### config.mk
export PLATFORM = ihp-sg13g2
export DESIGN_NAME = lsu_mem_master
export DESIGN_NICKNAME = d
export VERILOG_FILES = /design/src/rtl/lsu_pkg.sv /design/src/rtl/lsu_lane_align.sv /design/src/rtl/lsu_mem_master.sv
export SDC_FILE = /design/constraint.sdc
export NUM_CORES = 1
export LEC_CHECK = 0
export BUFFER_PORTS_ARGS = -buffer_cell sg13g2_buf_2
export CORE_MARGIN = 18
export CORE_UTILIZATION = 50
export DETAILED_ROUTE_END_ITERATION = 8
export PLACE_DENSITY = 0.73
export SKIP_CTS_REPAIR_TIMING = 1
export SLEW_MARGIN = 20
export SYNTH_ARGS = -nofsm -noshare
export SYNTH_HDL_FRONTEND = slang
export SYNTH_SLANG_ARGS = --single-unit
### constraint.sdc
create_clock -name clk -period 9.91 [get_ports clk]
set_input_delay 0.991 -clock clk [delete_from_list [all_inputs] [get_ports clk]]
set_output_delay 0.991 -clock clk [all_outputs]
set_load 0.005 [all_outputs]
### src/rtl/lsu_pkg.sv
// Shared definitions for the load/store memory master: funct3 codes, FSM encoding
// and the access-size helpers used by the FSM and the lane aligner.
package lsu_pkg;

    localparam logic [2:0] F3_LB  = 3'b000;
    localparam logic [2:0] F3_LH  = 3'b001;
    localparam logic [2:0] F3_LW  = 3'b010;
    localparam logic [2:0] F3_LBU = 3'b100;
    localparam logic [2:0] F3_LHU = 3'b101;

    typedef enum logic [2:0] {
        S_IDLE  = 3'd0,
        S_REQ1  = 3'd1,
        S_WAIT1 = 3'd2,
        S_REQ2  = 3'd3,
        S_WAIT2 = 3'd4,
        S_RESP  = 3'd5
    } lsu_state_e;

    // Byte mask of the access before lane shifting; an illegal size yields no lanes.
    function automatic logic [3:0] size_mask(input logic [2:0] f3);
        logic [3:0] m;
        case (f3[1:0])
            2'b00:   m = 4'b0001;
            2'b01:   m = 4'b0011;
            2'b10:   m = 4'b1111;
            default: m = 4'b0000;
        endcase
        return m;
    endfunction

    function automatic logic f3_illegal(input logic is_store, input logic [2:0] f3);
        logic bad;
        case (f3)
            F3_LB, F3_LH, F3_LW: bad = 1'b0;
            F3_LBU, F3_LHU:      bad = is_store;
            default:             bad = 1'b1;
        endcase
        return bad;
    endfunction

endpackage

### src/rtl/lsu_lane_align.sv
// Combinational lane steering: byte enables and store data for both word halves,
// plus extraction and sign/zero extension of the load result.
module lsu_lane_align
    import lsu_pkg::*;
(
    input  logic [2:0]  funct3,
    input  logic [1:0]  off,
    input  logic [31:0] wdata,
    input  logic [31:0] word0,
    input  logic [31:0] word1,
    output logic [3:0]  be_lo,
    output logic [3:0]  be_hi,
    output logic [31:0] wdata_lo,
    output logic [31:0] wdata_hi,
    output logic [31:0] load_data
);

    logic [7:0]  be_wide_s;
    logic [63:0] wdata_wide_s;
    logic [63:0] raw_s;

    // Shift the access across an 8-byte window; the upper half is the second word.
    always_comb begin
        be_wide_s    = {4'h0, size_mask(funct3)} << off;
        wdata_wide_s = {32'h0, wdata} << {off, 3'b000};
        raw_s        = {word1, word0} >> {off, 3'b000};
        case (funct3)
            F3_LB:   load_data = {{24{raw_s[7]}}, raw_s[7:0]};
            F3_LH:   load_data = {{16{raw_s[15]}}, raw_s[15:0]};
            F3_LBU:  load_data = {24'h0, raw_s[7:0]};
            F3_LHU:  load_data = {16'h0, raw_s[15:0]};
            default: load_data = raw_s[31:0];
        endcase
    end

    assign be_lo    = be_wide_s[3:0];
    assign be_hi    = be_wide_s[7:4];
    assign wdata_lo = wdata_wide_s[31:0];
    assign wdata_hi = wdata_wide_s[63:32];

endmodule

### src/rtl/lsu_mem_master.sv
// Load/store initiator: one RV32 op at a time, word-aligned req/gnt/rvalid memory
// transactions, misaligned accesses split into two words (lower word first).
module lsu_mem_master
    import lsu_pkg::*;
#(
    parameter int SPLIT_MISALIGNED = 1,
    parameter int WAIT_TIMEOUT     = 0
) (
    input  logic        clk,
    input  logic        rst,
    input  logic        op_valid,
    output logic        op_ready,
    input  logic        op_is_store,
    input  logic [2:0]  op_funct3,
    input  logic [31:0] op_addr,
    input  logic [31:0] op_wdata,
    output logic        res_valid,
    output logic [31:0] res_rdata,
    output logic        res_err,
    output logic        mem_req,
    input  logic        mem_gnt,
    output logic [31:0] mem_addr,
    output logic        mem_we,
    output logic [3:0]  mem_be,
    output logic [31:0] mem_wdata,
    input  logic        mem_rvalid,
    input  logic [31:0] mem_rdata
);

    localparam bit          SPLIT_EN = (SPLIT_MISALIGNED != 0);
    localparam bit          TO_EN    = (WAIT_TIMEOUT != 0);
    localparam logic [15:0] TO_LIMIT = 16'(WAIT_TIMEOUT - 1);

    lsu_state_e  state_r, state_nxt_s;
    logic        op_store_r, cross_r;
    logic [2:0]  op_f3_r;
    logic [1:0]  op_off_r;
    logic [31:0] op_wdata_r, word0_r;
    logic [15:0] to_cnt_r;

    logic        op_ready_r, res_valid_r, res_err_r, mem_req_r, mem_we_r;
    logic [31:0] res_rdata_r, mem_addr_r, mem_wdata_r;
    logic [3:0]  mem_be_r;

    logic        in_idle_s, accept_s, cross_s, timeout_s, err_nxt_s;
    logic [2:0]  al_f3_s;
    logic [1:0]  al_off_s;
    logic [31:0] al_wdata_s, al_word0_s, al_word1_s;
    logic [3:0]  be_lo_s, be_hi_s;
    logic [31:0] wdata_lo_s, wdata_hi_s, load_data_s;

    // In IDLE the aligner sees the incoming op so REQ1 outputs can be registered at accept.
    assign in_idle_s  = (state_r == S_IDLE);
    assign al_f3_s    = in_idle_s ? op_funct3 : op_f3_r;
    assign al_off_s   = in_idle_s ? op_addr[1:0] : op_off_r;
    assign al_wdata_s = in_idle_s ? op_wdata : op_wdata_r;
    assign al_word0_s = (state_r == S_WAIT1) ? mem_rdata : word0_r;
    assign al_word1_s = (state_r == S_WAIT2) ? mem_rdata : 32'h0;

    lsu_lane_align u_align (
        .funct3    (al_f3_s),
        .off       (al_off_s),
        .wdata     (al_wdata_s),
        .word0     (al_word0_s),
        .word1     (al_word1_s),
        .be_lo     (be_lo_s),
        .be_hi     (be_hi_s),
        .wdata_lo  (wdata_lo_s),
        .wdata_hi  (wdata_hi_s),
        .load_data (load_data_s)
    );

    // Next-state decode and error classification.
    always_comb begin
        state_nxt_s = state_r;
        err_nxt_s   = 1'b0;
        accept_s    = in_idle_s && op_valid;
        cross_s     = |be_hi_s;
        timeout_s   = TO_EN && (to_cnt_r == TO_LIMIT);
        case (state_r)
            S_IDLE: begin
                if (!accept_s) begin
                    state_nxt_s = S_IDLE;
                end else if (f3_illegal(op_is_store, op_funct3) || (cross_s && !SPLIT_EN)) begin
                    state_nxt_s = S_RESP;
                    err_nxt_s   = 1'b1;
                end else begin
                    state_nxt_s = S_REQ1;
                end
            end
            S_REQ1: begin
                if (mem_gnt) state_nxt_s = S_WAIT1;
                else         state_nxt_s = S_REQ1;
            end
            S_WAIT1: begin
                if (mem_rvalid) begin
                    state_nxt_s = cross_r ? S_REQ2 : S_RESP;
                end else if (timeout_s) begin
                    state_nxt_s = S_RESP;
                    err_nxt_s   = 1'b1;
                end else begin
                    state_nxt_s = S_WAIT1;
                end
            end
            S_REQ2: begin
                if (mem_gnt) state_nxt_s = S_WAIT2;
                else         state_nxt_s = S_REQ2;
            end
            S_WAIT2: begin
                if (mem_rvalid) begin
                    state_nxt_s = S_RESP;
                end else if (timeout_s) begin
                    state_nxt_s = S_RESP;
                    err_nxt_s   = 1'b1;
                end else begin
                    state_nxt_s = S_WAIT2;
                end
            end
            S_RESP:  state_nxt_s = S_IDLE;
            default: state_nxt_s = S_IDLE;
        endcase
    end

    // State register.
    always_ff @(posedge clk or posedge rst) begin
        if (rst) state_r <= S_IDLE;
        else     state_r <= state_nxt_s;
    end

    // Latched op, first read word and the per-WAIT timeout counter.
    always_ff @(posedge clk or posedge rst) begin
        if (rst) begin
            op_store_r <= 1'b0;
            op_f3_r    <= 3'b000;
            op_off_r   <= 2'b00;
            op_wdata_r <= 32'h0;
            cross_r    <= 1'b0;
            word0_r    <= 32'h0;
            to_cnt_r   <= 16'h0;
        end else begin
            if (accept_s) begin
                op_store_r <= op_is_store;
                op_f3_r    <= op_funct3;
                op_off_r   <= op_addr[1:0];
                op_wdata_r <= op_wdata;
                cross_r    <= cross_s;
            end
            if ((state_r == S_WAIT1) && mem_rvalid) word0_r <= mem_rdata;
            if (((state_r == S_WAIT1) || (state_r == S_WAIT2)) && (state_nxt_s == state_r))
                to_cnt_r <= to_cnt_r + 16'd1;
            else
                to_cnt_r <= 16'h0;
        end
    end

    // Registered outputs, decoded from the state being entered.
    always_ff @(posedge clk or posedge rst) begin
        if (rst) begin
            op_ready_r  <= 1'b1;
            mem_req_r   <= 1'b0;
            mem_we_r    <= 1'b0;
            mem_be_r    <= 4'h0;
            mem_addr_r  <= 32'h0;
            mem_wdata_r <= 32'h0;
            res_valid_r <= 1'b0;
            res_rdata_r <= 32'h0;
            res_err_r   <= 1'b0;
        end else begin
            op_ready_r  <= (state_nxt_s == S_IDLE);
            mem_req_r   <= (state_nxt_s == S_REQ1) || (state_nxt_s == S_REQ2);
            res_valid_r <= (state_nxt_s == S_RESP);
            if (in_idle_s && (state_nxt_s == S_REQ1)) begin
                mem_addr_r  <= {op_addr[31:2], 2'b00};
                mem_we_r    <= op_is_store;
                mem_be_r    <= be_lo_s;
                mem_wdata_r <= wdata_lo_s;
            end else if ((state_r == S_WAIT1) && (state_nxt_s == S_REQ2)) begin
                mem_addr_r  <= mem_addr_r + 32'd4;
                mem_be_r    <= be_hi_s;
                mem_wdata_r <= wdata_hi_s;
            end
            if (state_nxt_s == S_RESP) begin
                res_err_r   <= err_nxt_s;
                res_rdata_r <= (err_nxt_s || op_store_r) ? 32'h0 : load_data_s;
            end
        end
    end

    assign op_ready  = op_ready_r;
    assign mem_req   = mem_req_r;
    assign mem_addr  = mem_addr_r;
    assign mem_we    = mem_we_r;
    assign mem_be    = mem_be_r;
    assign mem_wdata = mem_wdata_r;
    assign res_valid = res_valid_r;
    assign res_rdata = res_rdata_r;
    assign res_err   = res_err_r;

endmodule

==> results_dict.tcl, run 1 <==
set metrics [dict create \
    status "finished, violations left" \
    violations "max-fanout violations" \
    yosysWarnings 1 \
    critical_path_class "input pin to register" \
    clock_path_buffers 3 \
    p_leak_nw 1120 \
    drc_errors 0 \
    cpPeakStageDelay_ns 0.28 \
    synth-seq-cells 177 \
    setup-tns-final_ns 0 \
    tapCellCount 0 \
    hold_path_depth 2 \
    via_per_inst 6.64 \
    core_um2 39100 \
    p_int_mw 2.52 \
    portBuffers 207 \
    io_pins 210 \
    htreeDepth 5 \
    ys_top_cells_by_area "dfrbpq_1 44%, mux2_1 13%, o21ai_1 5.6%" \
    pwr-share-seq_pct 42.9 \
    antenna_cells 0 \
    cts_sinks 177 \
    grt_max_degree 17 \
    drt-initial-drc-count 699 \
    rsz0062_at_grt "no" \
    grt_pass1_vias 10400 \
    period_share_pct 26.7 \
    die_w_um 235 \
    numPlacedInstances 1471 \
    synthToLayoutAreaGrowth_pct 17.6 \
    crit_required_ns 10.15 \
    worst_setup_path_start_kind "input pin" \
    fmax_mhz 378 \
    crit_chain "buf_2 -> nand2b_1 -> nor4_1 -> a221oi_1 -> nand2_1 -> buf_1 -> buf_1 -> buf_1 -> buf_1 -> buf_1 -> nand3_1 -> o21ai_1" \
    avgSynthCellArea_um2 16.2 \
    dieArea_um2 55300 \
    sw_frac_of_total_pct 31.5 \
    antenna_found_initial 0 \
    p_switching_mw 1.16 \
    ys.flop_type "dfrbpq_1" \
    wl_per_cell_um 31.2 \
    worstSkewPairLatency_ns 0.38 \
    synth_top_area_share_pct 43.7 \
    routabilityCongestion 0.526 \
    placed_area_um2 21800 \
    track_usage_pct 11.3 \
    clkTransAtPathRegs_ns 0.03 \
    yosysMostFrequentCell "dfrbpq_1" \
    syn_inst 1223 \
    fin_util_pct 59.7 \
    routed_wl_mm 47.9 \
    finalClockSkew_ns 0.00966 \
    crit_fanout 8 \
    reg2reg_depth 11 \
    num-nets-final 1627 \
    num_rows 52 \
    synth.distinct_cells 36 \
    endpoint_kind "register" \
    clkPwrFrac_pct 19.7 \
    power_density_nw_per_um2 157 \
    first_pass_iters 5 \
    drive_gt1_share_pct 17.3 \
    yosys.area.top_type "dfrbpq_1" \
    die_h_um 235 \
    crit_slowest_cell "nor4_1" \
    synthTopCellsByCount "177 x dfrbpq_1, 140 x mux2_1, 135 x nand2_1" \
    layout_setup_ws_ns 7.26 \
    vdd_drop_max_mv 2.58 \
    worstPathArrival_ns 2.89 \
    fin_cells 1535 \
    fin_area_um2 23300 \
    grt-ovfl-total 0 \
    dp_slack_ns 6.93 \
    yosysSeqAreaShare_pct 43.7 \
    cts_buffers 49 \
    finalSetupViolCount 0 \
    worst_pin_slew_ns 0.480 \
    hold_path.class "register to register" \
    grt_pass1_wl_mm 73.1 \
    maxCapViolCount 0 \
    crit_top_cell "buf_1" \
    via_count 10200 \
    start_util_pct 50.8 \
    comb_power_share_pct 37.4 \
    ant_nets 0 \
    cts_tree "built" \
    period_minus_slack_ns 2.65 \
    slew_violations 0 \
    max-slew-margin-rel_pct 80.9 \
    drv_fanout 1 \
    dpl.hpwl_mm 38.3 \
    hold_violations 0 \
    clockRootBuffer "buf_8" \
    netlist_area_um2 19800 \
]
-- worst max-delay path: cells and delay by family --
| family | cells | cell delay, ns |
|---|---|---|
| buffers and inverters | 6 | 0.95 |
| and+or+nand+nor | 4 | 0.69 |
| AOI/OAI and AO/OA | 2 | 0.25 |
-- layer usage --
layer / part of all wire, % / GRT usage, % / wire (µm)
Metal5: 0.036 / 0 / 17
Metal4: 3.8 / 0.418 / 1800
Metal3: 47 / 18.8 / 22500
Metal2: 49 / 27.0 / 23600
-- power by group through the flow --
stage               clock network [mW]  registers (mW)  logic [mW]
floorplan                            0            1.54       0.982
global placement                     0            1.58        1.33
detailed placement                   0            1.58        1.35
CTS                              0.728            1.58        1.36
global route                     0.761            1.61        1.50
finish                           0.725            1.58        1.37
-- final timing paths --
kind	end	slack (ns)	start
max in group asynchronous	mem_wdata[18]	7.88	rst
worst min register to register	res_rdata[6]	0.28	res_rdata[6]
worst max register to register	mem_wdata[26]	7.51	state_r[1]
min in group asynchronous	word0_r[24]	0.94	rst
worst max-delay path	mem_wdata[29]	7.26	op_valid
worst min-delay path	res_rdata[6]	0.28	res_rdata[6]
-- cells by family after synthesis --
kind of cell	after synthesis	share of synthesized area [%]
mux	147	14.1
other cells	1	0.0366
xor+xnor	18	1.32
buf+inv	132	5.95
compound gates	305	15.3
flops	177	43.7
simple gates	443	19.6
-- cell usage in the layout (no fill, tap or decap), types with 2 or more instances in the layout --
cell type  count
a22oi_1       26
a221oi_1      31
tielo          2
nand3_1       81
inv_1         38
buf_1        149
mux2_1       140
nor4_1         5
nand2_1      135
nor2b_1        9
or2_1         13
nor4_2         3
o21ai_1      123
nor2_1        54
nor3_1        11
buf_2        207
and2_1        32
buf_8         33
xor2_1        10
a21oi_1      112
dfrbpq_1     177
or3_1         13
nor3_2         4
a21o_1        12
mux4_1         7
nand4_1       12
nand2b_1      55
buf_16        16
and3_1        11
xnor2_1        8
-- sequential cells by signal, indices dropped and copies added, names as in the netlist, 2 cells and up --
name and cells:
res_rdata 32, state_r 3, mem_addr 30, op_f3_r 3, mem_wdata 32, mem_be 4
op_off_r 2, op_wdata_r 32, word0_r 32
-- stage by stage --
stage                     power, mW  hold WS (ns)
after floorplan                2.52         0.270
after global placement         2.90         0.275
after detailed placement       2.93         0.275
after CTS                      3.66         0.283
after global routing           3.87         0.305
final                          3.68         0.282
-- layout make-up --
cell class	instances	area [µm²]
Fill cell	2105	15700
Inverter	23	125
Clock buffer	49	1500
Multi-Input combinational cell	913	9980
Timing Repair Buffer	356	2960
Tie cell	2	14.5
Clock inverter	15	81.6
Sequential cell	177	8670
No activity file was read; power rests on OpenSTA's default activity.
==> inputs of run 2 (changes only) <==
- PLACE_DENSITY: 0.73 -> 0.76
- clock period: 9.91 -> 2.3 ns (I/O delays scaled with it)
==> run 2 against run 1 <==
Compared with the run above:
- the flow still finishes with violations (max-fanout violations)
- flip-flop and latch count stayed put
- register-to-register slack lost 7.2 ns
- hold slack got worse by 0.23 ns
- critical endpoint is now mem_wdata[2]
==> results_dict.tcl, run 2 (synthesized netlist as in run 1, its figures left out) <==
set metrics [dict create \
    status "finished, violations left" \
    violations "max-fanout violations" \
    grt_pass1_vias 10600 \
    final_cell_mix "218 x buf_2, 177 x dfrbpq_1, 153 x buf_1, 140 x mux2_1, 135 x nand2_1" \
    via_count 10600 \
    cts_tree "built" \
    wl_metal2_mm 24.5 \
    tapCellCount 0 \
    p_total_mw 16.0 \
    wl_metal4_mm 2.28 \
    dieArea_um2 55300 \
    clock_path_buffers 3 \
    fillers 2017 \
    setup-tns-final_ns 0 \
    ant_nets 0 \
    crit_fanout 8 \
    p_int_mw 10.9 \
    layout_setup_ws_ns 0.272 \
    via_per_inst 6.69 \
    metal3RoutedLength_mm 23.3 \
    dpl.hpwl_mm 39.6 \
    maxCapViolCount 0 \
    finalClockSkew_ns 0.0251 \
    drc_errors 0 \
    num-nets-final 1672 \
    num_rows 52 \
    worst_pin_slew_ns 0.570 \
    portBuffers 207 \
    crit_required_ns 2.55 \
    cpPeakStageDelay_ns 0.24 \
    die_w_um 235 \
    ff_latch_area_um2 8670 \
    hold_ws_ns 0.0548 \
    worstSkewPairLatency_ns 0.38 \
    start_util_pct 50.8 \
    grt-ovfl-total 0 \
    max-slew-margin-rel_pct 77.3 \
    period_minus_slack_ns 2.03 \
    grt_pass1_wl_mm 74.7 \
    clkTransAtPathRegs_ns 0.03 \
    sw_frac_of_total_pct 31.7 \
    worst_setup_path_start_kind "register" \
    cts_buffers 49 \
    period_share_pct 88.2 \
    wl_per_cell_um 31.7 \
    io_pins 210 \
    power_density_nw_per_um2 668 \
    antenna_found_initial 0 \
    crit_top_cell "buf_1" \
    die_h_um 235 \
    fmax_mhz 493 \
    path_buf_inv 5 \
    clockRootBuffer "buf_8" \
    p_leak_nw 1110 \
    p_switching_mw 5.08 \
    htreeDepth 5 \
    routabilityCongestion 0.536 \
    layout_commonest_cell "buf_2" \
    rsz0062_at_grt "no" \
    drive_gt1_share_pct 17.8 \
    worstPathArrival_ns 2.28 \
    critical_path_class "register to register" \
    hold_violations 0 \
    multi_input_area_um2 9980 \
    crit_chain "buf_1 -> nor3_2 -> buf_1 -> buf_1 -> buf_1 -> buf_1 -> o21ai_1 -> a221oi_1 -> or3_1 -> o21ai_1" \
    clkPwrFrac_pct 19.5 \
    core_um2 39100 \
    grt_max_degree 17 \
    comb_power_share_pct 38.0 \
    finalSetupViolCount 0 \
    critPathTopFamily "buffers and inverters" \
    first_pass_iters 5 \
    cts_sinks 177 \
    hold_path.class "input pin to register" \
    dp_slack_ns 0.348 \
    slew_violations 0 \
    drt-initial-drc-count 717 \
    highest_layer "Metal5" \
    drv_fanout 1 \
    crit_slowest_cell "dfrbpq_1" \
    endpoint_kind "register" \
    antenna_cells 0 \
    synthToLayoutAreaGrowth_pct 20.8 \
    vdd_drop_max_mv 12.7 \
    pwr-share-seq_pct 42.5 \
    routed_wl_mm 50.1 \
    track_usage_pct 11.6 \
]
==> run 2: power groups by stage <==
stage / Clock (mW) / Combinational [mW] / Sequential [mW]
final: 3.12 / 6.08 / 6.80
after global routing: 3.28 / 6.60 / 6.92
after CTS: 3.13 / 5.96 / 6.79
after detailed placement: 0 / 5.90 / 6.82
after global placement: 0 / 5.80 / 6.78
after floorplan: 0 / 4.23 / 6.59
==> run 2: area by class of cell <==
cell class                 count  share of cell area [%]
sequential                   177                    36.2
clock inverter                15                   0.341
multi-input combinational    913                    41.7
timing repair buffer         401                    14.9
clock buffer                  49                    6.28
inverter                      23                   0.530
tie                            2                  0.0606
==> run 2: metal layers <==
layer / vias up / GRT usage, %
Metal1: 5184 / -
Metal2: 4983 / 27.6
Metal4: 9 / 0.245
Metal5: - / 0
Metal3: 388 / 19.4
==> run 2: worst register-to-register path, stage by stage (launching register included) <==
cell and delay (ns):
dfrbpq_1 0.24, buf_1 0.16, nor3_2 0.20, buf_1 0.18, buf_1 0.22, buf_1 0.21
buf_1 0.20, o21ai_1 0.13, a221oi_1 0.20, or3_1 0.13, o21ai_1 0.04
==> run 2: worst paths after layout <==
check | from | to | slack [ns] | cells past startpoint
worst max-delay path | state_r[2] | mem_wdata[2] | 0.27 | 10
worst min-delay path | op_addr[12] | mem_addr[12] | 0.05 | 3
worst max register to register | state_r[2] | mem_wdata[2] | 0.27 | 10
worst min register to register | res_rdata[15] | res_rdata[15] | 0.29 | 2
max in group asynchronous | rst | mem_wdata[4] | 1.42 | 5
min in group asynchronous | rst | word0_r[24] | 0.17 | 2
==> run 2: stage by stage <==
stage / std cells / instance area (µm²) / util (%)
6_report: 1580 / 24000 / 61.3
5_1_grt: 1580 / 24000 / 61.3
4_1_cts: 1553 / 23500 / 60.2
3_5_place_dp: 1489 / 21900 / 56.2
3_3_place_gp: 1489 / 21900 / 56.2
2_1_floorplan: 1224 / 19800 / -
==> inputs of run 3 (changes only) <==
- clock period: 2.3 -> 1.8 ns (I/O delays scaled with it)
==> run 3 against run 2 <==
Compared with the run above:
- the run still ends with max-fanout violations unresolved
- power up 30%
- cell count up 3.5%
- hold slack worse by 0.053 ns
- flip-flop and latch count unchanged
- global-route usage up 0.11 points
- clock skew down 0.0058 ns
- clock power up 29%
- non-clock buffer count up 55
- register-to-register slack worse by 0.22 ns
- worst setup slack worse by 0.22 ns
- critical path type unchanged
- largest cell class unchanged
==> results_dict.tcl, run 3 (synthesized netlist as in run 1, its figures left out) <==
set metrics [dict create \
    start_util_pct 50.8 \
    antenna_cells 0 \
    drv_fanout 1 \
    fillers 1950 \
    wl_metal2_mm 25.8 \
    antenna_found_initial 0 \
    endpoint_kind "register" \
    worstPathArrival_ns 1.98 \
    routabilityCongestion 0.510 \
    die_w_um 235 \
    tapCellCount 0 \
    crit_fanout 8 \
    p_int_mw 14.1 \
    status "finished, violations left" \
    grt_max_degree 17 \
    clkTransAtPathRegs_ns 0.03 \
    metal3RoutedLength_mm 23.9 \
    first_pass_iters 5 \
    pwr-share-seq_pct 42.0 \
    finalClockSkew_ns 0.0193 \
    worstSkewPairLatency_ns 0.38 \
    dp_slack_ns 0.0736 \
    p_switching_mw 6.61 \
    num-nets-final 1727 \
    r2r-start "state_r[1]" \
    drive_gt1_share_pct 18.2 \
    fin_cells 1635 \
    period_share_pct 97.2 \
    fmax_mhz 572 \
    cts_sinks 177 \
    synthToLayoutAreaGrowth_pct 24.2 \
    final_cell_mix "229 x buf_2, 177 x dfrbpq_1, 168 x buf_1, 140 x mux2_1, 134 x nand2_1" \
    setup-tns-final_ns 0 \
    hold_violations 0 \
    rsz0062_at_grt "no" \
    violations "max-fanout violations" \
    hold_path_depth 3 \
    layout_commonest_cell "buf_2" \
    portBuffers 207 \
    via_count 10700 \
    track_usage_pct 11.7 \
    grt_pass1_wl_mm 75.2 \
    finalSetupViolCount 0 \
    routed_wl_mm 51.8 \
    die_h_um 235 \
    worst_setup_path_start_kind "register" \
    clkPwrFrac_pct 19.3 \
    wl_per_cell_um 31.7 \
    p_leak_nw 1080 \
    num_rows 52 \
    cts_buffers 49 \
    numPlacedInstances 1515 \
    core_um2 39100 \
    drt-initial-drc-count 832 \
    dieArea_um2 55300 \
    grt_pass1_vias 10600 \
    layout_setup_ws_ns 0.0502 \
    io_pins 210 \
    wl_metal4_mm 2.07 \
    grt-ovfl-total 0 \
    power_density_nw_per_um2 842 \
    drc_errors 0 \
    dpl.hpwl_mm 40.2 \
    sw_frac_of_total_pct 31.9 \
    critical_path_class "register to register" \
    slew_violations 0 \
    period_minus_slack_ns 1.75 \
    ant_nets 0 \
    max-slew-margin-rel_pct 80.4 \
    maxCapViolCount 0 \
    clockRootBuffer "buf_8" \
    comb_power_share_pct 38.7 \
    htreeDepth 5 \
    vdd_drop_max_mv 13.1 \
    clock_path_buffers 3 \
    worst_pin_slew_ns 0.493 \
    hp-start "op_addr[1]" \
    hold_path.class "input pin to register" \
    r2r_slack_ns 0.05 \
    cts_tree "built" \
    r2r-end "mem_wdata[16]" \
    crit_required_ns 2.03 \
    via_per_inst 6.57 \
    holdPathEnd "op_off_r[1]" \
    reg2reg_depth 7 \
]
run 3: cell types whose count changed in the layout (fill, tap and decap cells not counted), sizes merged:
| cell | previous run | this run |
|---|---|---|
| dlygate4sd3 | 27 | 51 |
| buf | 423 | 454 |
run 3: final cells by class:
type / instances / area (µm²) / area share (%)
multi-input combinational: 913 / 9980 / 40.5
sequential: 177 / 8670 / 35.2
timing repair buffer: 456 / 4260 / 17.3
clock buffer: 49 / 1500 / 6.10
inverter: 23 / 131 / 0.530
clock inverter: 15 / 81.6 / 0.331
tie: 2 / 14.5 / 0.0589
run 3: worst max path at each step:
stage                start            end
2_1_floorplan  mem_addr[2]   mem_addr[31]
3_3_place_gp    state_r[2]  mem_wdata[24]
3_5_place_dp    state_r[2]  mem_wdata[24]
4_1_cts         state_r[2]  mem_wdata[24]
5_1_grt         state_r[1]  mem_wdata[16]
6_report        state_r[1]  mem_wdata[16]
run 3: metal layers:
layer / track usage (%) / part of all wire [%] / vias to the layer above
Metal1: - / - / 5294
Metal2: 27.8 / 50 / 5097
Metal3: 19.8 / 46 / 347
Metal4: 0.0710 / 4.0 / 10
Metal5: 0 / 0.091 / -
run 3: power by group through the flow:
| stage | logic, mW | clock network (mW) | registers (mW) |
|---|---|---|---|
| 6_report | 8.03 | 4.01 | 8.71 |
| 5_1_grt | 8.73 | 4.19 | 8.86 |
| 4_1_cts | 7.79 | 4.00 | 8.69 |
| 3_5_place_dp | 7.72 | 0 | 8.73 |
| 3_3_place_gp | 7.56 | 0 | 8.68 |
| 2_1_floorplan | 5.40 | 0 | 8.41 |
run 3: metrics by stage:
| stage | hold slack [ns] | util [%] | total power [mW] | area [µm²] |
|---|---|---|---|---|
| final | 0.00129 | 63.1 | 20.7 | 24700 |
| after global routing | 0.00317 | 63.1 | 21.8 | 24700 |
| after CTS | -0.0658 | 60.9 | 20.5 | 23800 |
| after detailed placement | 0.280 | 56.8 | 16.4 | 22200 |
| after global placement | 0.274 | 56.8 | 16.2 | 22200 |
| after floorplan | 0.270 | - | 13.8 | 19900 |
run 3: critical path: stages (launching register included):
cell and delay, ns:
dfrbpq_1 0.27, buf_2 0.15, and2_1 0.13, nand3_1 0.28, buf_1 0.19, nor3_2 0.30
a22oi_1 0.14, a21oi_1 0.16
